This design was run with a modified .lib file in place of the original IHP SG13G2 PDK's. Gate delays, capacitances and power were changed (see the excerpt below), so these are not the results of the original IHP SG13G2. The PDK's .lef, .gds and wire RC files are unchanged.

### src/rtl/hazard_ctrl.sv
// hazard_ctrl: pipeline hazard controller for load-use, taken-branch and memory-wait hazards.
//
// Ports:
//   clk, reset                 rising-edge clock, asynchronous active-high reset
//   id_rs1/id_rs2              source registers of the instruction in ID
//   id_uses_rs1/id_uses_rs2    ID instruction reads rs1/rs2
//   ex_rd                      destination register of the instruction in EXE
//   ex_mem_read/ex_reg_write   EXE instruction is a load / writes the register file
//   branch_taken               branch/jump resolved taken in EXE
//   mem_req/mem_ready          MEM-stage data access and its completion
//   stall_*/flush_*            combinational pipeline-register controls
//   lu_active                  FSM is inserting extra load-use bubbles
//   wait_timeout               sticky: a memory wait reached MAX_WAIT cycles
//   stall_cycles/flush_count   saturating performance counters
module hazard_ctrl #(
    parameter int REG_AW       = 5,
    parameter int LOAD_BUBBLES = 1,
    parameter int MAX_WAIT     = 15
) (
    input  logic              clk,
    input  logic              reset,
    input  logic [REG_AW-1:0] id_rs1,
    input  logic [REG_AW-1:0] id_rs2,
    input  logic              id_uses_rs1,
    input  logic              id_uses_rs2,
    input  logic [REG_AW-1:0] ex_rd,
    input  logic              ex_mem_read,
    input  logic              ex_reg_write,
    input  logic              branch_taken,
    input  logic              mem_req,
    input  logic              mem_ready,
    output logic              stall_pc,
    output logic              stall_if_id,
    output logic              stall_id_exe,
    output logic              stall_exe_mem,
    output logic              flush_if_id,
    output logic              flush_id_exe,
    output logic              lu_active,
    output logic              wait_timeout,
    output logic [31:0]       stall_cycles,
    output logic [31:0]       flush_count
);
    typedef enum logic {RUN, LU_STALL} state_t;

    state_t      r_state;
    logic [1:0]  r_lu_cnt;
    logic [7:0]  r_wait_cnt;
    logic        r_timeout;
    logic [31:0] r_stall_cycles;
    logic [31:0] r_flush_count;

    logic w_mw;
    logic w_lu;
    logic w_bt;
    logic w_bub;

    assign w_mw  = mem_req & ~mem_ready;
    assign w_lu  = ex_mem_read & ex_reg_write & (ex_rd != '0) &
                   ((id_uses_rs1 & (id_rs1 == ex_rd)) | (id_uses_rs2 & (id_rs2 == ex_rd)));
    // A branch under a memory wait is deferred: the EXE instruction is still held.
    assign w_bt  = ~w_mw & branch_taken;
    assign w_bub = ~w_mw & ~branch_taken & ((r_state == LU_STALL) | w_lu);

    assign stall_pc      = ~reset & (w_mw | w_bub);
    assign stall_if_id   = ~reset & (w_mw | w_bub);
    assign stall_id_exe  = ~reset & w_mw;
    assign stall_exe_mem = ~reset & w_mw;
    assign flush_if_id   = ~reset & w_bt;
    assign flush_id_exe  = ~reset & (w_bt | w_bub);

    assign lu_active    = (r_state == LU_STALL);
    assign wait_timeout = r_timeout;
    assign stall_cycles = r_stall_cycles;
    assign flush_count  = r_flush_count;

    always_ff @(posedge clk or posedge reset) begin
        if (reset) begin
            r_state        <= RUN;
            r_lu_cnt       <= '0;
            r_wait_cnt     <= '0;
            r_timeout      <= 1'b0;
            r_stall_cycles <= '0;
            r_flush_count  <= '0;
        end else begin
            if (w_mw) begin
                if (r_wait_cnt != 8'hFF) r_wait_cnt <= r_wait_cnt + 8'd1;
                if (r_wait_cnt == 8'(MAX_WAIT - 1)) r_timeout <= 1'b1;
            end else begin
                r_wait_cnt <= '0;
                if (w_bt) begin
                    r_state  <= RUN;
                    r_lu_cnt <= '0;
                end else if (r_state == LU_STALL) begin
                    if (r_lu_cnt == 2'(LOAD_BUBBLES - 1)) begin
                        r_state  <= RUN;
                        r_lu_cnt <= '0;
                    end else begin
                        r_lu_cnt <= r_lu_cnt + 2'd1;
                    end
                end else if (w_lu && LOAD_BUBBLES > 1) begin
                    r_state  <= LU_STALL;
                    r_lu_cnt <= 2'd1;
                end
            end
            if (w_bt && r_flush_count != '1) r_flush_count <= r_flush_count + 32'd1;
            if ((w_mw | w_bub) && r_stall_cycles != '1) r_stall_cycles <= r_stall_cycles + 32'd1;
        end
    end
endmodule
### config.mk
export PLATFORM = ihp-sg13g2
export DESIGN_NAME = hazard_ctrl
export DESIGN_NICKNAME = d
export VERILOG_FILES = /design/src/rtl/hazard_ctrl.sv
export SDC_FILE = /design/constraint.sdc
export NUM_CORES = 1
export LEC_CHECK = 0
export BUFFER_PORTS_ARGS = -buffer_cell sg13g2_buf_2
export CORE_MARGIN = 22
export CORE_UTILIZATION = 55
export DETAILED_ROUTE_END_ITERATION = 16
export GPL_TIMING_DRIVEN = 1
export LIB_FILES = /design/modified/sg13g2_stdcell_typ_1p20V_25C.lib
export PLACE_DENSITY_LB_ADDON = 0.08
export SYNTH_ARGS = -nofsm -noshare
export SYNTH_HDL_FRONTEND = slang
export SYNTH_SLANG_ARGS = --single-unit
### constraint.sdc
create_clock -name clk -period 2 [get_ports clk]
set_input_delay 0 -clock clk [delete_from_list [all_inputs] [get_ports clk]]
set_output_delay 0 -clock clk [all_outputs]
set_load 0.02 [all_outputs]
### ihp-sg13g2_excerpts/config.mk
# From ihp-sg13g2/config.mk (excerpt)
# A value set with ?= is a default, which the design's own settings replace.
export DONT_USE_CELLS += \
sg13g2_lgcp_1 \
sg13g2_sighold \
sg13g2_slgcp_1 \
sg13g2_dfrbp_2
export CORE_MARGIN ?= 17.5
export PLACE_DENSITY ?= 0.65
export MIN_ROUTING_LAYER    ?= Metal2
export MAX_ROUTING_LAYER    ?= Metal5
### ihp-sg13g2_excerpts/tech.lef
# From ihp-sg13g2/lef/sg13g2_tech.lef (excerpt)
LAYER Metal1
  TYPE ROUTING ;
  DIRECTION HORIZONTAL ;
  PITCH 0.42 ;
  WIDTH 0.16 ;
END Metal1
LAYER Metal2
  TYPE ROUTING ;
  DIRECTION VERTICAL ;
  PITCH 0.48 ;
  WIDTH 0.20 ;
END Metal2
LAYER Metal3
  TYPE ROUTING ;
  DIRECTION HORIZONTAL ;
  PITCH 0.42 ;
  WIDTH 0.20 ;
END Metal3
LAYER Metal4
  TYPE ROUTING ;
  DIRECTION VERTICAL ;
  PITCH 0.48 ;
  WIDTH 0.20 ;
END Metal4
LAYER Metal5
  TYPE ROUTING ;
  DIRECTION HORIZONTAL ;
  PITCH 0.42 ;
  WIDTH 0.20 ;
END Metal5
# From ihp-sg13g2/lef/sg13g2_stdcell.lef (excerpt)
SITE CoreSite
  CLASS CORE ;
  SIZE 0.48 BY 3.78 ;
END CoreSite
### ihp-sg13g2_excerpts/setRC.tcl
# From ihp-sg13g2/setRC.tcl (excerpt)
# Resistance in kohm and capacitance in pF, per um of wire. Final timing uses extracted values instead.
set_layer_rc -layer Metal2 -resistance 2.53519E-03 -capacitance 1.69121E-04
set_layer_rc -layer Metal3 -resistance 1.54329E-03 -capacitance 1.82832E-04
set_layer_rc -layer Metal4 -resistance 6.31424E-04 -capacitance 1.66454E-04
set_layer_rc -layer Metal5 -resistance 6.84051E-04 -capacitance 8.57431E-05
set_wire_rc -signal -resistance 2.07259E-03 -capacitance 1.73072E-04
set_wire_rc -clock -resistance 2.48603E-03 -capacitance 1.44812E-04
### ihp-sg13g2_excerpts/modified/cells.lib
/* Modified .lib (not the original IHP SG13G2 values) */
/* An excerpt, not the whole library; the values are the modified ones that the flow read. Cells:
   for some kinds of gate, the type with the most instances after synthesis of the first run. It
   also covers part of the worst setup path after layout of the first run. Delay tables are given
   for some arcs of that path, cut to the rows and columns near its slews and loads. Of an arc's
   conditions, only those that set its delay on the path are kept. The other tables are samples, cut
   to their first index points. Other cells, attributes and tables are omitted. */
/* /design/modified/sg13g2_stdcell_typ_1p20V_25C.lib (modified) */
library (sg13g2_stdcell_typ_1p20V_25C) {
  delay_model : table_lookup;
  capacitive_load_unit (1,pf);
  leakage_power_unit : "1pW";
  time_unit : "1ns";
  voltage_unit : "1V";
  input_threshold_pct_fall : 50;
  input_threshold_pct_rise : 50;
  nom_voltage : 1.2;
  output_threshold_pct_fall : 50;
  output_threshold_pct_rise : 50;
  slew_lower_threshold_pct_fall : 20;
  slew_lower_threshold_pct_rise : 20;
  slew_upper_threshold_pct_fall : 80;
  slew_upper_threshold_pct_rise : 80;
  power_lut_template (POWER_7x7ds1) {
    variable_1 : input_transition_time;
    variable_2 : total_output_net_capacitance;
  }
  lu_table_template (TIMING_DELAY_7x7ds1) {
    variable_1 : input_net_transition;
    variable_2 : total_output_net_capacitance;
  }
  power_lut_template (passive_POWER_7x1ds1) {
    variable_1 : input_transition_time;
  }
  cell (sg13g2_a21oi_1) {
    area : 9.072;
    cell_leakage_power : 87.0025;
    pin (Y) {
      direction : "output";
      function : "!((A1*A2)+B1)";
      timing () {
        related_pin : "A1";
        timing_sense : negative_unate;
        timing_type : combinational;
        cell_rise (TIMING_DELAY_7x7ds1) {
          index_1 ("0.0186, 0.0966, 0.174");
          index_2 ("0.001, 0.0234");
          values ( \
            "0.055354, 0.21087", \
            "0.0857244, 0.249171", \
            "0.102349, 0.281373" \
          );
        }
      }
    }
    pin (A1) {
      direction : "input";
      capacitance : 0.00271253;
    }
    pin (A2) {
      direction : "input";
      capacitance : 0.00274454;
    }
    pin (B1) {
      direction : "input";
      capacitance : 0.00259046;
    }
  }
  cell (sg13g2_and2_1) {
    area : 9.072;
    cell_leakage_power : 149.995;
    pin (X) {
      direction : "output";
      function : "(A*B)";
    }
    pin (A) {
      direction : "input";
      capacitance : 0.00277139;
    }
    pin (B) {
      direction : "input";
      capacitance : 0.00276437;
    }
  }
  cell (sg13g2_and3_1) {
    area : 12.7008;
    pin (X) {
      direction : "output";
      function : "(A*B*C)";
      timing () {
        related_pin : "B";
        timing_sense : positive_unate;
        timing_type : combinational;
        cell_rise (TIMING_DELAY_7x7ds1) {
          index_1 ("0.0186, 0.0966");
          index_2 ("0.001, 0.0234, 0.039");
          values ( \
            "0.110006, 0.193775, 0.242731", \
            "0.144057, 0.228626, 0.277623" \
          );
        }
      }
    }
    pin (A) {
      direction : "input";
      capacitance : 0.00276393;
    }
    pin (B) {
      direction : "input";
      capacitance : 0.00274071;
    }
    pin (C) {
      direction : "input";
      capacitance : 0.0027495;
    }
  }
  cell (sg13g2_buf_1) {
    area : 7.2576;
    cell_leakage_power : 101.492;
    pin (X) {
      direction : "output";
      function : "A";
      timing () {
        related_pin : "A";
        timing_sense : positive_unate;
        timing_type : combinational;
        cell_rise (TIMING_DELAY_7x7ds1) {
          index_1 ("0.0186, 0.0966");
          index_2 ("0.001, 0.0234, 0.039, 0.0648");
          values ( \
            "0.0472159, 0.109549, 0.150946, 0.219278", \
            "0.0788256, 0.141767, 0.183231, 0.251455" \
          );
        }
      }
    }
    pin (A) {
      direction : "input";
      capacitance : 0.00215022;
    }
  }
  cell (sg13g2_dfrbpq_1) {
    area : 48.9888;
    cell_leakage_power : 622.83;
    pin (Q) {
      direction : "output";
      function : "IQ";
      timing () {
        related_pin : "CLK";
        timing_sense : non_unate;
        timing_type : rising_edge;
        cell_rise (TIMING_DELAY_7x7ds1) {
          index_1 ("0.0186, 0.0966");
          index_2 ("0.001, 0.0234");
          values ( \
            "0.101603, 0.144011", \
            "0.126024, 0.168806" \
          );
        }
      }
    }
    pin (CLK) {
      direction : "input";
      capacitance : 0.00249271;
      internal_power () {
        rise_power (passive_POWER_7x1ds1) {
          index_1 ("0.0186, 0.0966");
          values ( \
            "0.0134771, 0.0130058" \
          );
        }
      }
    }
    pin (D) {
      direction : "input";
      capacitance : 0.00127766;
    }
    pin (RESET_B) {
      direction : "input";
      capacitance : 0.00457799;
    }
    ff (IQ,IQN) {
      clear : "RESET_B'";
      clocked_on : "CLK";
      next_state : "D";
    }
  }
  cell (sg13g2_inv_1) {
    area : 5.4432;
    cell_leakage_power : 50.4026;
    pin (Y) {
      direction : "output";
      function : "!(A)";
      timing () {
        related_pin : "A";
        timing_sense : negative_unate;
        timing_type : combinational;
        cell_rise (TIMING_DELAY_7x7ds1) {
          index_1 ("0.0186, 0.0966");
          index_2 ("0.001, 0.0234, 0.039");
          values ( \
            "0.0230325, 0.0950845, 0.143513", \
            "0.0446134, 0.142664, 0.193023" \
          );
        }
      }
    }
    pin (A) {
      direction : "input";
      capacitance : 0.00275275;
    }
  }
  cell (sg13g2_mux2_1) {
    area : 18.144;
    cell_leakage_power : 201.998;
    pin (X) {
      direction : "output";
      function : "(!S*A0)+(S*A1)";
      timing () {
        related_pin : "A0";
        timing_sense : positive_unate;
        timing_type : combinational;
        cell_rise (TIMING_DELAY_7x7ds1) {
          index_1 ("0.0186, 0.0966");
          index_2 ("0.001, 0.0234");
          values ( \
            "0.0521009, 0.0986729", \
            "0.0755211, 0.122313" \
          );
        }
      }
    }
    pin (A0) {
      direction : "input";
      capacitance : 0.00305861;
    }
    pin (A1) {
      direction : "input";
      capacitance : 0.00317307;
    }
    pin (S) {
      direction : "input";
      capacitance : 0.00555534;
    }
  }
  cell (sg13g2_nand2_1) {
    area : 7.2576;
    cell_leakage_power : 90.1826;
    pin (Y) {
      direction : "output";
      function : "!(A*B)";
      timing () {
        related_pin : "A";
        timing_sense : negative_unate;
        timing_type : combinational;
        cell_rise (TIMING_DELAY_7x7ds1) {
          index_1 ("0.0186, 0.0966, 0.174");
          index_2 ("0.001, 0.0234");
          values ( \
            "0.0147667, 0.0564592", \
            "0.0284086, 0.0841834", \
            "0.0352165, 0.10615" \
          );
        }
      }
      internal_power () {
        related_pin : "B";
        rise_power (POWER_7x7ds1) {
          index_1 ("0.0186, 0.0966, 0.174");
          index_2 ("0.001, 0.0234, 0.039");
          values ( \
            "0.00220587, 0.00237271, 0.0023448", \
            "0.00203336, 0.00221878, 0.00222465", \
            "0.00216492, 0.00214904, 0.002191" \
          );
        }
      }
    }
    pin (A) {
      direction : "input";
      capacitance : 0.00251076;
    }
    pin (B) {
      direction : "input";
      capacitance : 0.00259096;
    }
  }
  cell (sg13g2_nor2_1) {
    area : 7.2576;
    cell_leakage_power : 82.0943;
    pin (Y) {
      direction : "output";
      function : "!(A+B)";
      timing () {
        related_pin : "A";
        timing_sense : negative_unate;
        timing_type : combinational;
        cell_rise (TIMING_DELAY_7x7ds1) {
          index_1 ("0.0186, 0.0966, 0.174");
          index_2 ("0.001, 0.0234");
          values ( \
            "0.0260077, 0.107209", \
            "0.0406786, 0.126505", \
            "0.0486502, 0.143342" \
          );
        }
      }
    }
    pin (A) {
      direction : "input";
      capacitance : 0.0031319;
    }
    pin (B) {
      direction : "input";
      capacitance : 0.00300663;
    }
  }
  cell (sg13g2_o21ai_1) {
    area : 9.072;
    cell_leakage_power : 119.042;
    pin (Y) {
      direction : "output";
      function : "!((A1+A2)*B1)";
      timing () {
        related_pin : "A1";
        timing_sense : negative_unate;
        timing_type : combinational;
        cell_rise (TIMING_DELAY_7x7ds1) {
          index_1 ("0.0186, 0.0966, 0.174");
          index_2 ("0.001, 0.0234, 0.039");
          values ( \
            "0.046789, 0.156539, 0.231689", \
            "0.0667438, 0.179222, 0.25457", \
            "0.0797188, 0.198635, 0.274259" \
          );
        }
      }
    }
    pin (A1) {
      direction : "input";
      capacitance : 0.00333783;
    }
    pin (A2) {
      direction : "input";
      capacitance : 0.00330719;
    }
    pin (B1) {
      direction : "input";
      capacitance : 0.00317753;
    }
  }
  cell (sg13g2_or2_1) {
    area : 9.072;
    cell_leakage_power : 80.4265;
    pin (X) {
      direction : "output";
      function : "(A+B)";
    }
    pin (A) {
      direction : "input";
      capacitance : 0.00187625;
    }
    pin (B) {
      direction : "input";
      capacitance : 0.00174581;
    }
  }
  cell (sg13g2_or3_2) {
    area : 14.5152;
    pin (X) {
      direction : "output";
      function : "(A+B+C)";
      timing () {
        related_pin : "C";
        timing_sense : positive_unate;
        timing_type : combinational;
        cell_rise (TIMING_DELAY_7x7ds1) {
          index_1 ("0.0186, 0.0966, 0.174");
          index_2 ("0.001, 0.0468");
          values ( \
            "0.0509989, 0.106486", \
            "0.082353, 0.13872", \
            "0.103395, 0.161712" \
          );
        }
      }
    }
    pin (A) {
      direction : "input";
      capacitance : 0.00196512;
    }
    pin (B) {
      direction : "input";
      capacitance : 0.00191637;
    }
    pin (C) {
      direction : "input";
      capacitance : 0.0018215;
    }
  }
  cell (sg13g2_xnor2_1) {
    area : 14.5152;
    cell_leakage_power : 140.232;
    pin (Y) {
      direction : "output";
      function : "!(A^B)";
      timing () {
        related_pin : "B";
        timing_sense : positive_unate;
        timing_type : combinational;
        when : "A";
        cell_rise (TIMING_DELAY_7x7ds1) {
          index_1 ("0.0186, 0.0966, 0.174");
          index_2 ("0.001, 0.0234");
          values ( \
            "0.0769212, 0.152432", \
            "0.113374, 0.190588", \
            "0.137497, 0.215722" \
          );
        }
      }
      internal_power () {
        related_pin : "B";
        rise_power (POWER_7x7ds1) {
          index_1 ("0.0186, 0.0966, 0.174");
          index_2 ("0.001, 0.0234, 0.039");
          values ( \
            "0.00707965, 0.00705022, 0.00688961", \
            "0.00677955, 0.00691986, 0.00688576", \
            "0.00678451, 0.00693226, 0.00688332" \
          );
        }
      }
    }
    pin (A) {
      direction : "input";
      capacitance : 0.00421634;
    }
    pin (B) {
      direction : "input";
      capacitance : 0.00381623;
    }
  }
}
The following results are with the modified .lib, not the original.
Word level (Yosys, flattened, before mapping):

Index checks and enable logic that the tools add are counted.

* register bits: 76
* bits in latches: 0
* RAM bits: 0
* ROM bits: 0
* bits of input ports: 24
* output and inout port bits: 72
* logic and storage cells: 53
* memories kept: 0

* $add $sub $neg: 4
* $mul: 0
* div/mod/pow operators: 0
* $lt $le $gt $ge: 0
* eq/ne operators: 7
* shift-type cells: 0
* muxes and demuxes: 8
* bitwise gates (word level): 21
* reductions and logical operators: 7

Operators with widths (count)
* adder 32 x 1 -> 32 bit, second input constant: 2
* != test 32 bit, second input constant: 2
* two-way mux 8 bit: 2
* AND 1 bit: 13
* == test 5 bit: 2
* adder 8 x 1 -> 8 bit, second input constant: 1
* == test 8 x 4 -> 1 bit, second input constant: 1
* != test 8 bit, second input constant: 1
* two-way mux 2 bit: 3
* nonzero test 5 bit: 1
* inverter 1 bit: 4
* bitwise OR 1 bit: 4
* AND reduction 2 bit: 2
* two-way mux 1 bit: 3
* adder 2 x 1 -> 2 bit, second input constant: 1
* logical AND 1 bit: 2
* logical NOT 2 bit: 1
* != test 2 x 1 -> 1 bit, second input constant: 1
* nonzero test 2 bit: 1

Logic depth before layout (Yosys ltp):

Gate-level depths: netlist of the first run.

* depth after elaboration: 8
* depth in mapped cells: 7
* mapped depth without buffers: 6

Least setup slack after synthesis of the first run:

Ideal clock, no wire load.

* path kind: register to register
* start: reg r_stall_cycles[14], in the netlist stall_cycles[14]
* end: reg r_stall_cycles[18], in the netlist stall_cycles[18]
* library setup time: 0.081 ns
* arrival: 0.981 ns
* required time: 1.919 ns
* path slack: 0.937 ns
* stages on the path, launching flop included: 8
* path buffers: 1
* clock period less this slack: 1.063 ns
* cell sequence: dfrbpq_1 > and3_1 > and4_1 > and4_1 > or3_2 > buf_8 > nor3_1 > xor2_1

* cells in the longest elaborated chain, start to end: 2
* elaborated cells on any way between the ends: 3
* classes of those cells: 1 x add/sub; 1 x eq/ne; 1 x reduce/logical

Ends and longest elaborated chain
* start, declared: RTL line 49 `logic [31:0] r_stall_cycles;`
* start signal, assigned: RTL line 106 `if ((w_mw | w_bub) && r_stall_cycles != '1) r_stall_cycles <= r_stall_cycles + 32'd1;`
* branches (longest 2 deep; another with adder 32 x 1 -> 32 bit)

Parallel ways; which one is timed is not known.
A chain may end at the register's enable or synchronous reset.

Final worst setup path of the first run:

* start: reg r_stall_cycles[14], in the netlist stall_cycles[14]
* end: reg r_stall_cycles[5], in the netlist stall_cycles[5]

* cells in the longest elaborated chain, start to end: 2

Ends and longest elaborated chain (RTL line)
* != test 32 bit: 106
* logical AND 1 bit: 106

No other way between the ends.

The excerpt's cells in the synthesized netlist of the first run:

Cells by type
* dfrbpq_1: count 76, area 3723.1 sq um
* xnor2_1: count 45, area 653.2 sq um
* nand2_1: count 34, area 246.8 sq um
* nor2_1: count 18, area 130.6 sq um
* inv_1: count 18, area 98.0 sq um
* a21oi_1: count 12, area 108.9 sq um
* and2_1: count 9, area 81.6 sq um
* and3_1: count 7, area 88.9 sq um
* o21ai_1: count 7, area 63.5 sq um
* mux2_1: count 6, area 108.9 sq um
* or2_1: count 4, area 36.3 sq um
* buf_1: count 3, area 21.8 sq um
* or3_2: count 2, area 29.0 sq um
* other types (21): count 134, area 1576.7 sq um
* total: count 375, area 6967.3 sq um

Worst setup path after layout of the first run, arc by arc:

Loads are pin plus wire capacitance. Wire resistance can move a delay away from a plain table lookup.

* path kind: register to register
* clock arrival at the launching flip-flop: 0.2983 ns

Arcs
* dfrbpq_1: timing arc CLK -> Q, transitions rise -> rise, input wire delay 0.0000 ns, input slew 0.0285 ns, output load 0.0206 pF, cell delay 0.1417 ns
* and3_1: timing arc B -> X, transitions rise -> rise, input wire delay 0.0003 ns, input slew 0.0591 ns, output load 0.0075 pF, cell delay 0.1522 ns
* and4_1: timing arc D -> X, transitions rise -> rise, input wire delay 0.0000 ns, input slew 0.0536 ns, output load 0.0107 pF, cell delay 0.2088 ns
* and4_1: timing arc D -> X, transitions rise -> rise, input wire delay 0.0000 ns, input slew 0.0738 ns, output load 0.0097 pF, cell delay 0.2127 ns
* or3_2: timing arc C -> X, transitions rise -> rise, input wire delay 0.0001 ns, input slew 0.0709 ns, output load 0.0229 pF, cell delay 0.0986 ns
* buf_1: timing arc A -> X, transitions rise -> rise, input wire delay 0.0005 ns, input slew 0.0515 ns, output load 0.0374 pF, cell delay 0.1603 ns
* or3_2: timing arc C -> X, transitions rise -> rise, input wire delay 0.0002 ns, input slew 0.1500 ns, output load 0.0043 pF, cell delay 0.1010 ns
* xnor2_1: timing arc B -> Y, transitions rise -> rise, input wire delay 0.0000 ns, input slew 0.0223 ns, output load 0.0016 pF, cell delay 0.0805 ns

* arrival: 1.4552 ns
* required time: 2.2205 ns
* path slack: 0.7653 ns

The following results are with the modified .lib, not the original.
==> results.sh, run 1 <==
export IMPL_critical_path_class="reg2reg"
export IMPL_wl_per_cell_um=25.8
export IMPL_finClkSkew_ps=5.10
export IMPL_cts_clk_slew_worst_paths_ps=30
export IMPL_setup_viol=0
export IMPL_netlist_area_um2=6970
export IMPL_worst_slew_pin_slew_ps=343
export IMPL_cts_buffers=17
export IMPL_vias=3014
export IMPL_maxCapViolations=0
export IMPL_n_fill_cell=595
export IMPL_drv_slew=0
export IMPL_startpoint_type="flip-flop"
export IMPL_yosys_warnings=1
export IMPL_clock_latency_ps=300
export IMPL_final_nets=528
export IMPL_antenna_found_initial=0
export IMPL_rsz0062_at_grt="no"
export IMPL_cp_max_fo=8
export IMPL_p_leak_nw=257
export IMPL_avgSynthCellArea_um2=18.6
export IMPL_wl_um=13000
export IMPL_tns_ps=0
export IMPL_rows=29
export IMPL_hold_ws_ps=22.4
export IMPL_synth_distinct_cells=34
export IMPL_fmax_ghz=0.810
export IMPL_status="finished, violations left"
export IMPL_violations="max-fanout violations"
export IMPL_die_y_um=157
export IMPL_drive_above_1_share_pct=25.1
export IMPL_cp_data_required_time_ps=2220
export IMPL_start_util_pct=56.6
export IMPL_num_io_pins=96
export IMPL_grt_max_degree=17
export IMPL_via_per_inst=5.96
export IMPL_die_x_um=157
export IMPL_cts_setup_buffers=0
export IMPL_yosys_top_cells_area="dfrbpq_1, xnor2_1, xor2_1"
export IMPL_finalCritPeriodShare_pct=61.7
export IMPL_min_path_type="in2reg"
export IMPL_tap_cells=0
export IMPL_cts_root_buffer="buf_4"
export IMPL_drt_iter0_drc=139
export IMPL_endpoint_kind="flip-flop"
export IMPL_yosysMostFrequentCell="dfrbpq_1"
export IMPL_core_area_um2=12300
export IMPL_ys_seq_area_share_pct=53.4
export IMPL_yosysTopAreaCellShare_pct=53.4
export IMPL_grt_pass1_vias=3258
export IMPL_grt_total_usage_pct=7.47
export IMPL_routabilityCongestion=0.534
export IMPL_ant_nets=0
export IMPL_synth_top_cell_by_area="dfrbpq_1"
export IMPL_period_needed_ps=1230
export IMPL_area_delta_synth_final_pct=20.0
export IMPL_slew_headroom_pct=86.3
export IMPL_ys_flop_type="dfrbpq_1"
export IMPL_crit_arrival_ps=1460
export IMPL_cts_htree_levels=4
export IMPL_clock_path_buffers=2
export IMPL_cts_sinks=76
export IMPL_cts_resized=0
export IMPL_dp_hpwl_um=10300
export IMPL_hold_violations=0
export IMPL_ys_ff_latch=76
export IMPL_io_buffers=95
export IMPL_synth_nets=399
export IMPL_yosys_top_cells_count="dfrbpq_1, xnor2_1, nand2_1"
export IMPL_tritoncts="done"
export IMPL_die_area_um2=24500
export IMPL_drc=0
export IMPL_drt_pass1_iterations=4
export IMPL_grt_pass1_wl_um=20700
export IMPL_p_per_area_nw_per_um2=521
export IMPL_diodes=0
export IMPL_drv_fanout=1
export IMPL_overflow=0
export IMPL_synth_cells=375
export IMPL_final_core_util_pct=67.9
export IMPL_ir_worst_vdd_uv=6860
export IMPL_totalPowerFinal_mw=4.35
## cell families (layout without fill, tap and decap cells)
logic type      Yosys count  after routing  share of synthesized area, %
compound gates           22             22                          3.05
xor+xnor                 68             68                          14.2
buf+inv                  24            155                          2.47
flops                    76             76                          53.4
mux                       6              6                          1.56
simple gates            179            179                          25.3
## worst max-delay path: stages (launching register included)
cell and delay (ps):
dfrbpq_1 140, and3_1 150, and4_1 210, and4_1 210, or3_2 100, buf_1 160, or3_2 100, xnor2_1 80
## layer usage
metal / track usage, % / part of all wire [%] / wire, µm
Metal4: 0 / 0.50 / 65
Metal2: 19.3 / 56 / 7350
Metal5: 0 / 0 / 0
Metal3: 11.5 / 43 / 5640
## layout make-up
type	instances	area [µm²]	share of cell area, %
sequential	76	3720	44.5
multi-input combinational	275	3070	36.7
timing repair buffer	116	1050	12.6
clock buffer	17	392	4.69
inverter	18	98.0	1.17
clock inverter	4	21.8	0.260
## where the power goes
| group | internal [mW] | switching (mW) |
|---|---|---|
| Clock | 0.851 | 0.372 |
| Sequential | 2.68 | 0.0816 |
| Combinational | 0.177 | 0.188 |
| Total | 3.71 | 0.641 |
## path summary, 6_finish.rpt
| path | cells after the start | slack [ps] | endpoint | start |
|---|---|---|---|---|
| max in group asynchronous | 5 | 1360 | stall_cycles[10] | reset |
| worst min register to register | 1 | 170 | wait_timeout | wait_timeout |
| worst min-delay path | 5 | 20 | r_lu_cnt[0] | mem_ready |
| worst max register to register | 7 | 770 | stall_cycles[5] | stall_cycles[14] |
| min in group asynchronous | 2 | 30 | r_wait_cnt[5] | reset |
| worst max-delay path | 7 | 770 | stall_cycles[5] | stall_cycles[14] |
## timing repair
item | in CTS | in global routing
hold buffers | 3 | 1
endpoints found under the hold margin | 3 | 1
endpoints found under the setup margin | 0 | 0
## through the flow
step	instance area (µm²)	std cells	setup WS [ps]
after floorplan	6970	375	617
after global placement	7880	481	803
after detailed placement	7880	481	763
after CTS	8340	505	764
after global routing	8360	506	647
final	8360	506	765
## sequential cells by signal, summed over array words and instances, names as in the netlist
register	flops
flush_count	32
lu_active	1
r_lu_cnt	2
r_wait_cnt	8
stall_cycles	32
wait_timeout	1
## cell usage in the layout, fill, tap and decap left out, drive strengths merged, types with 3 or more instances in the layout
cell,instances
buf,129
dfrbpq,76
xnor2,45
nand2,34
nand3,28
xor2,23
inv,22
nor3,20
nand4,19
nor2,18
nor4,14
a21oi,12
and2,9
nand2b,9
and3,8
o21ai,7
mux2,6
and4,6
or2,5
dlygate4sd3,4
nor2b,3
or3,3
Power figures use the tool's default switching activity.
==> run 2, diff against run 1 <==
CORE_UTILIZATION = 49   (was 55)
clock period = 1 ns   (was 2 ns; I/O delays follow)
The following results are with the modified .lib, not the original.
==> run 2 against run 1 <==
  * The flow finishes with violations (max-fanout violations, negative setup slack)
  * Sequential share of layout area decreased by 4.3 points
  * Count of clock-buffer cells in the layout grew 11
  * Sequential power is 97% higher
  * Cell count increased by 18%
  * Setup slack worse by 790 ps
  * Die area rose by 8.7%
  * Power is 110% higher
  * Critical path depth did not move
  * Clock skew about the same
  * First-iteration DRC count is 7.2% higher
==> results.sh, run 2 (same netlist as run 1, synthesis figures left out) <==
export IMPL_status="finished, violations left"
export IMPL_violations="max-fanout violations, negative setup slack"
export IMPL_drive_above_1_share_pct=29.2
export IMPL_n_fill_cell=688
export IMPL_setup_viol=12
export IMPL_ir_worst_vdd_uv=10300
export IMPL_grt_total_usage_pct=7.51
export IMPL_drc=0
export IMPL_dp_hpwl_um=11100
export IMPL_die_y_um=163
export IMPL_slew_headroom_pct=90.8
export IMPL_cts_root_buffer="buf_4"
export IMPL_setup_slack_ps=-29.3
export IMPL_tns_ps=-192
export IMPL_p_per_area_nw_per_um2=986
export IMPL_final_common_cell="buf_2"
export IMPL_num_io_pins=96
export IMPL_startpoint="stall_cycles[25]"
export IMPL_clock_path_buffers=2
export IMPL_cp_data_required_time_ps=1230
export IMPL_drv_fanout=1
export IMPL_drt_pass1_iterations=4
export IMPL_vias=3266
export IMPL_period_needed_ps=1030
export IMPL_combPwrFrac_pct=11.1
export IMPL_overflow=0
export IMPL_start_util_pct=49.9
export IMPL_seq_area_um2=3740
export IMPL_multi_input_area_um2=3190
export IMPL_grt_pass1_wl_um=22600
export IMPL_cp_max_fo=6
export IMPL_mostFrequentLayoutCells="buf_2, buf_1, dfrbpq_1"
export IMPL_clock_latency_ps=310
export IMPL_rsz0062_at_grt="yes"
export IMPL_cts_sinks=76
export IMPL_design_area_um2=9300
export IMPL_endpoint_kind="flip-flop"
export IMPL_area_delta_synth_final_pct=33.5
export IMPL_tap_cells=0
export IMPL_p_leak_nw=300
export IMPL_totalPowerFinal_mw=9.17
export IMPL_die_x_um=163
export IMPL_r2r_start="stall_cycles[25]"
export IMPL_path_delay_family="simple AND/OR/NAND/NOR gates"
export IMPL_crit_top_cell="and4_1"
export IMPL_drv_slew=0
export IMPL_grt_max_degree=17
export IMPL_cts_htree_levels=4
export IMPL_reg2reg_slack_ps=-30
export IMPL_io_buffers=95
export IMPL_antenna_found_initial=0
export IMPL_startpoint_type="flip-flop"
export IMPL_fmax_ghz=0.972
export IMPL_cts_clk_slew_worst_paths_ps=30
export IMPL_core_area_um2=13900
export IMPL_cell_internal_pwr_mw=7.79
export IMPL_placed_cell_area_um2=8430
export IMPL_max_stage_delay_ps=200
export IMPL_wl_per_cell_um=24.0
export IMPL_critPathBufInv=1
export IMPL_swShare_pct=15.1
export IMPL_finClkSkew_ps=4.71
export IMPL_final_nets=607
export IMPL_min_path_type="in2reg"
export IMPL_grt_pass1_vias=3480
export IMPL_worst_slew_pin_slew_ps=230
export IMPL_die_area_um2=26600
export IMPL_hold_violations=0
export IMPL_wl_um=14300
export IMPL_power_frac_seq_pct=59.6
export IMPL_switching_power_mw=1.38
export IMPL_diodes=0
export IMPL_rows=31
export IMPL_ant_nets=0
export IMPL_drt_iter0_drc=149
export IMPL_via_per_inst=5.48
export IMPL_hold_ws_ps=79.6
export IMPL_min_from="ex_mem_read"
export IMPL_cts_buffers=17
export IMPL_crit_arrival_ps=1260
export IMPL_power_frac_clock_pct=29.3
export IMPL_finalCritPeriodShare_pct=103
export IMPL_cp_cell_sequence="and4_1, and2_1, and4_1, or3_2, buf_8, nor3_2, xor2_1"
export IMPL_critical_path_class="reg2reg"
export IMPL_tritoncts="done"
export IMPL_maxCapViolations=0
export IMPL_routabilityCongestion=0.510
export IMPL_cp_slowest_cell="and4_1"
## run 2: cell types whose count changed in the layout (fill, tap and decap cells not counted), moves of 4 or more
cell           delta
buf_2            +11
nor4_2            +6
dfrbpq_1         -12
dfrbpq_2         +12
nor4_1            -6
buf_8             +4
dlygate4sd3_1     +4
buf_1            +67
## run 2: layout make-up
type	count	area share, %
multi-input cells	275	34.3
flip-flops and latches	76	40.3
clock inverters	4	0.234
clock buffers	28	5.07
repair buffers	195	19.1
inverters	18	1.07
## run 2: metal layers
metal	wire [µm]	GRT usage (%)	up-vias	part of all wire, %
Metal2	8210	19.5	1433	57
Metal5	0	0	-	0
Metal1	-	-	1802	-
Metal4	127	0	0	0.89
Metal3	5970	11.5	31	42
## run 2: repair_timing
item                                    CTS  global route
setup buffers                             0            14
hold endpoints to repair                  7             0
pin swaps                                 2            28
resized for setup                         2            21
endpoints found under the setup margin   14            48
hold buffers                              9             0
## run 2: path summary, 6_finish.rpt
check	end	depth (start not counted)
max	stall_cycles[4]	7
min	stall_cycles[25]	7
max reg2reg	stall_cycles[4]	7
min reg2reg	wait_timeout	1
max in group asynchronous	stall_cycles[12]	5
min in group asynchronous	stall_cycles[28]	3
## run 2: worst register-to-register path, delay by kind of cell (launching register included)
kind / cells / stage delay (ps)
DFF: 1 / 120
xor gates and xnor gates: 1 / 100
and+or+nand+nor: 5 / 650
buffers and inverters: 1 / 80
## run 2: power groups by stage
stage                     Sequential [mW]  Clock, mW  Combinational, mW
after floorplan                      5.70          0              0.256
after global placement               5.51          0              0.965
after detailed placement             5.51          0              0.979
after CTS                            5.46       2.74               1.01
after global routing                 5.48       2.87               1.11
final                                5.46       2.69               1.01
## run 2: per-stage QoR
step	cells	utilization (%)	setup slack, ps
floorplan	375	-	2.91
global placement	542	60.5	-25.5
detailed placement	542	60.5	-51.5
CTS	583	65.1	-29.8
global route	596	66.7	-91.2
finish	596	66.7	-29.3
==> run 3, diff against run 2 <==
SKIP_LAST_GASP = 1   (was unset)
The following results are with the modified .lib, not the original.
==> run 3 against run 2 <==
  * The flow still finishes with violations (max-fanout violations, negative setup slack)
  * Setup slack lost 1.6 ps
  * Flip-flop and latch count is the same
  * Clock power is essentially flat
  * Sequential power is essentially flat
  * Cell count is the same
  * Design area is the same
  * Critical endpoint unchanged
  * Global-route usage is the same
  * Die area is the same
  * Critical path type unchanged
==> results.sh, run 3 (same netlist as run 1, synthesis figures left out) <==
export IMPL_status="finished, violations left"
export IMPL_violations="max-fanout violations, negative setup slack"
export IMPL_area_delta_synth_final_pct=33.5
export IMPL_worst_slew_pin_slew_ps=230
export IMPL_ir_worst_vdd_uv=10300
export IMPL_period_needed_ps=1030
export IMPL_p_leak_nw=300
export IMPL_startpoint_type="flip-flop"
export IMPL_cts_buffers=17
export IMPL_combPwrFrac_pct=11.1
export IMPL_dpl_worst_slack_ps=-51.5
export IMPL_drt_iter0_drc=148
export IMPL_cts_htree_levels=4
export IMPL_crit_top_cell="and4_1"
export IMPL_antenna_found_initial=0
export IMPL_grt_max_degree=17
export IMPL_hold_depth=7
export IMPL_critical_path_class="reg2reg"
export IMPL_final_common_cell="buf_2"
export IMPL_num_io_pins=96
export IMPL_tritoncts="done"
export IMPL_finalCritPeriodShare_pct=103
export IMPL_tap_cells=0
export IMPL_routabilityCongestion=0.510
export IMPL_grt_pass1_vias=3480
export IMPL_n_fill_cell=688
export IMPL_rows=31
export IMPL_cp_cell_sequence="and4_1, and2_1, and4_1, or3_2, buf_8, nor3_2, xor2_1"
export IMPL_slew_headroom_pct=90.8
export IMPL_fmax_ghz=0.970
export IMPL_wl_um=14300
export IMPL_vias=3264
export IMPL_die_y_um=163
export IMPL_wl_per_cell_um=24.0
export IMPL_power_frac_clock_pct=29.3
export IMPL_hold_ws_ps=79.6
export IMPL_finClkSkew_ps=4.71
export IMPL_cp_slowest_cell="and4_1"
export IMPL_die_x_um=163
export IMPL_mostFrequentLayoutCells="buf_2, buf_1, dfrbpq_1"
export IMPL_dp_hpwl_um=11100
export IMPL_grt_pass1_wl_um=22600
export IMPL_cts_root_buffer="buf_4"
export IMPL_crit_arrival_ps=1260
export IMPL_drc=0
export IMPL_hold_violations=0
export IMPL_setup_viol=12
export IMPL_setup_slack_ps=-30.9
export IMPL_drv_slew=0
export IMPL_drive_above_1_share_pct=29.2
export IMPL_rsz0062_at_grt="yes"
export IMPL_core_area_um2=13900
export IMPL_reg2reg_slack_ps=-30
export IMPL_cp_data_required_time_ps=1230
export IMPL_overflow=0
export IMPL_maxCapViolations=0
export IMPL_clock_path_buffers=2
export IMPL_switching_power_mw=1.38
export IMPL_drv_fanout=1
export IMPL_start_util_pct=49.9
export IMPL_io_buffers=95
export IMPL_drt_pass1_iterations=4
export IMPL_r2r_cells=7
export IMPL_via_per_inst=5.48
export IMPL_cts_sinks=76
export IMPL_ant_nets=0
export IMPL_min_path_type="in2reg"
export IMPL_p_per_area_nw_per_um2=986
export IMPL_diodes=0
export IMPL_cell_internal_pwr_mw=7.79
export IMPL_swShare_pct=15.1
export IMPL_final_nets=607
export IMPL_grt_total_usage_pct=7.51
export IMPL_cts_clk_slew_worst_paths_ps=30
export IMPL_cp_max_fo=6
export IMPL_endpoint_kind="flip-flop"
export IMPL_clock_latency_ps=310
export IMPL_seq_area_um2=3740
export IMPL_multi_input_area_um2=3190
export IMPL_max_stage_delay_ps=200
export IMPL_die_area_um2=26600
export IMPL_power_frac_seq_pct=59.6
## run 3: cell type report
class / instances / area share (%)
clock buffers: 28 / 5.07
clock inverters: 4 / 0.234
inverters: 18 / 1.07
multi-input cells: 275 / 34.3
flip-flops and latches: 76 / 40.3
repair buffers: 195 / 19.1
## run 3: layer usage
metal   vias to the layer above  share of wire (%)  global-route usage, %  wire length [µm]
Metal1                     1802                  -                      -                 -
Metal2                     1431                 57                   19.5              8210
Metal3                       31                 42                   11.5              5950
Metal4                        0               0.89                      0               127
Metal5                        -                  0                      0                 0
## run 3: timing repair
item	in CTS	in global routing
pin swaps	2	26
hold buffers	9	0
setup buffers	0	14
gates resized for setup	2	21
hold endpoints to repair	7	0
setup endpoints to repair	14	48
## run 3: final timing paths
path / startpoint / endpoint
max: stall_cycles[25] / stall_cycles[4]
min: ex_mem_read / stall_cycles[25]
max reg2reg: stall_cycles[25] / stall_cycles[4]
min reg2reg: wait_timeout / wait_timeout
max in group asynchronous: reset / stall_cycles[12]
min in group asynchronous: reset / stall_cycles[28]
## run 3: metrics by stage
stage	cell area (µm²)	power (mW)	std cells	TNS (ps)	util, %
finish	9300	9.17	596	-209	66.7
global route	9300	9.46	596	-1630	66.7
CTS	9090	9.21	583	-224	65.1
detailed placement	8430	6.49	542	-322	60.5
global placement	8430	6.48	542	-65.5	60.5
floorplan	6990	5.96	375	0	-
## run 3: critical path, delay by kind of cell (launching register included)
family | cells | cell delay [ps]
buf+inv | 1 | 80
simple gates | 5 | 650
flops | 1 | 120
xor+xnor | 1 | 100
## run 3: power by group through the flow
stage               combinational, mW  sequential, mW  clock (mW)
finish                           1.01            5.47        2.69
global route                     1.11            5.48        2.87
CTS                              1.01            5.46        2.74
detailed placement              0.979            5.51           0
global placement                0.965            5.51           0
floorplan                       0.256            5.70           0
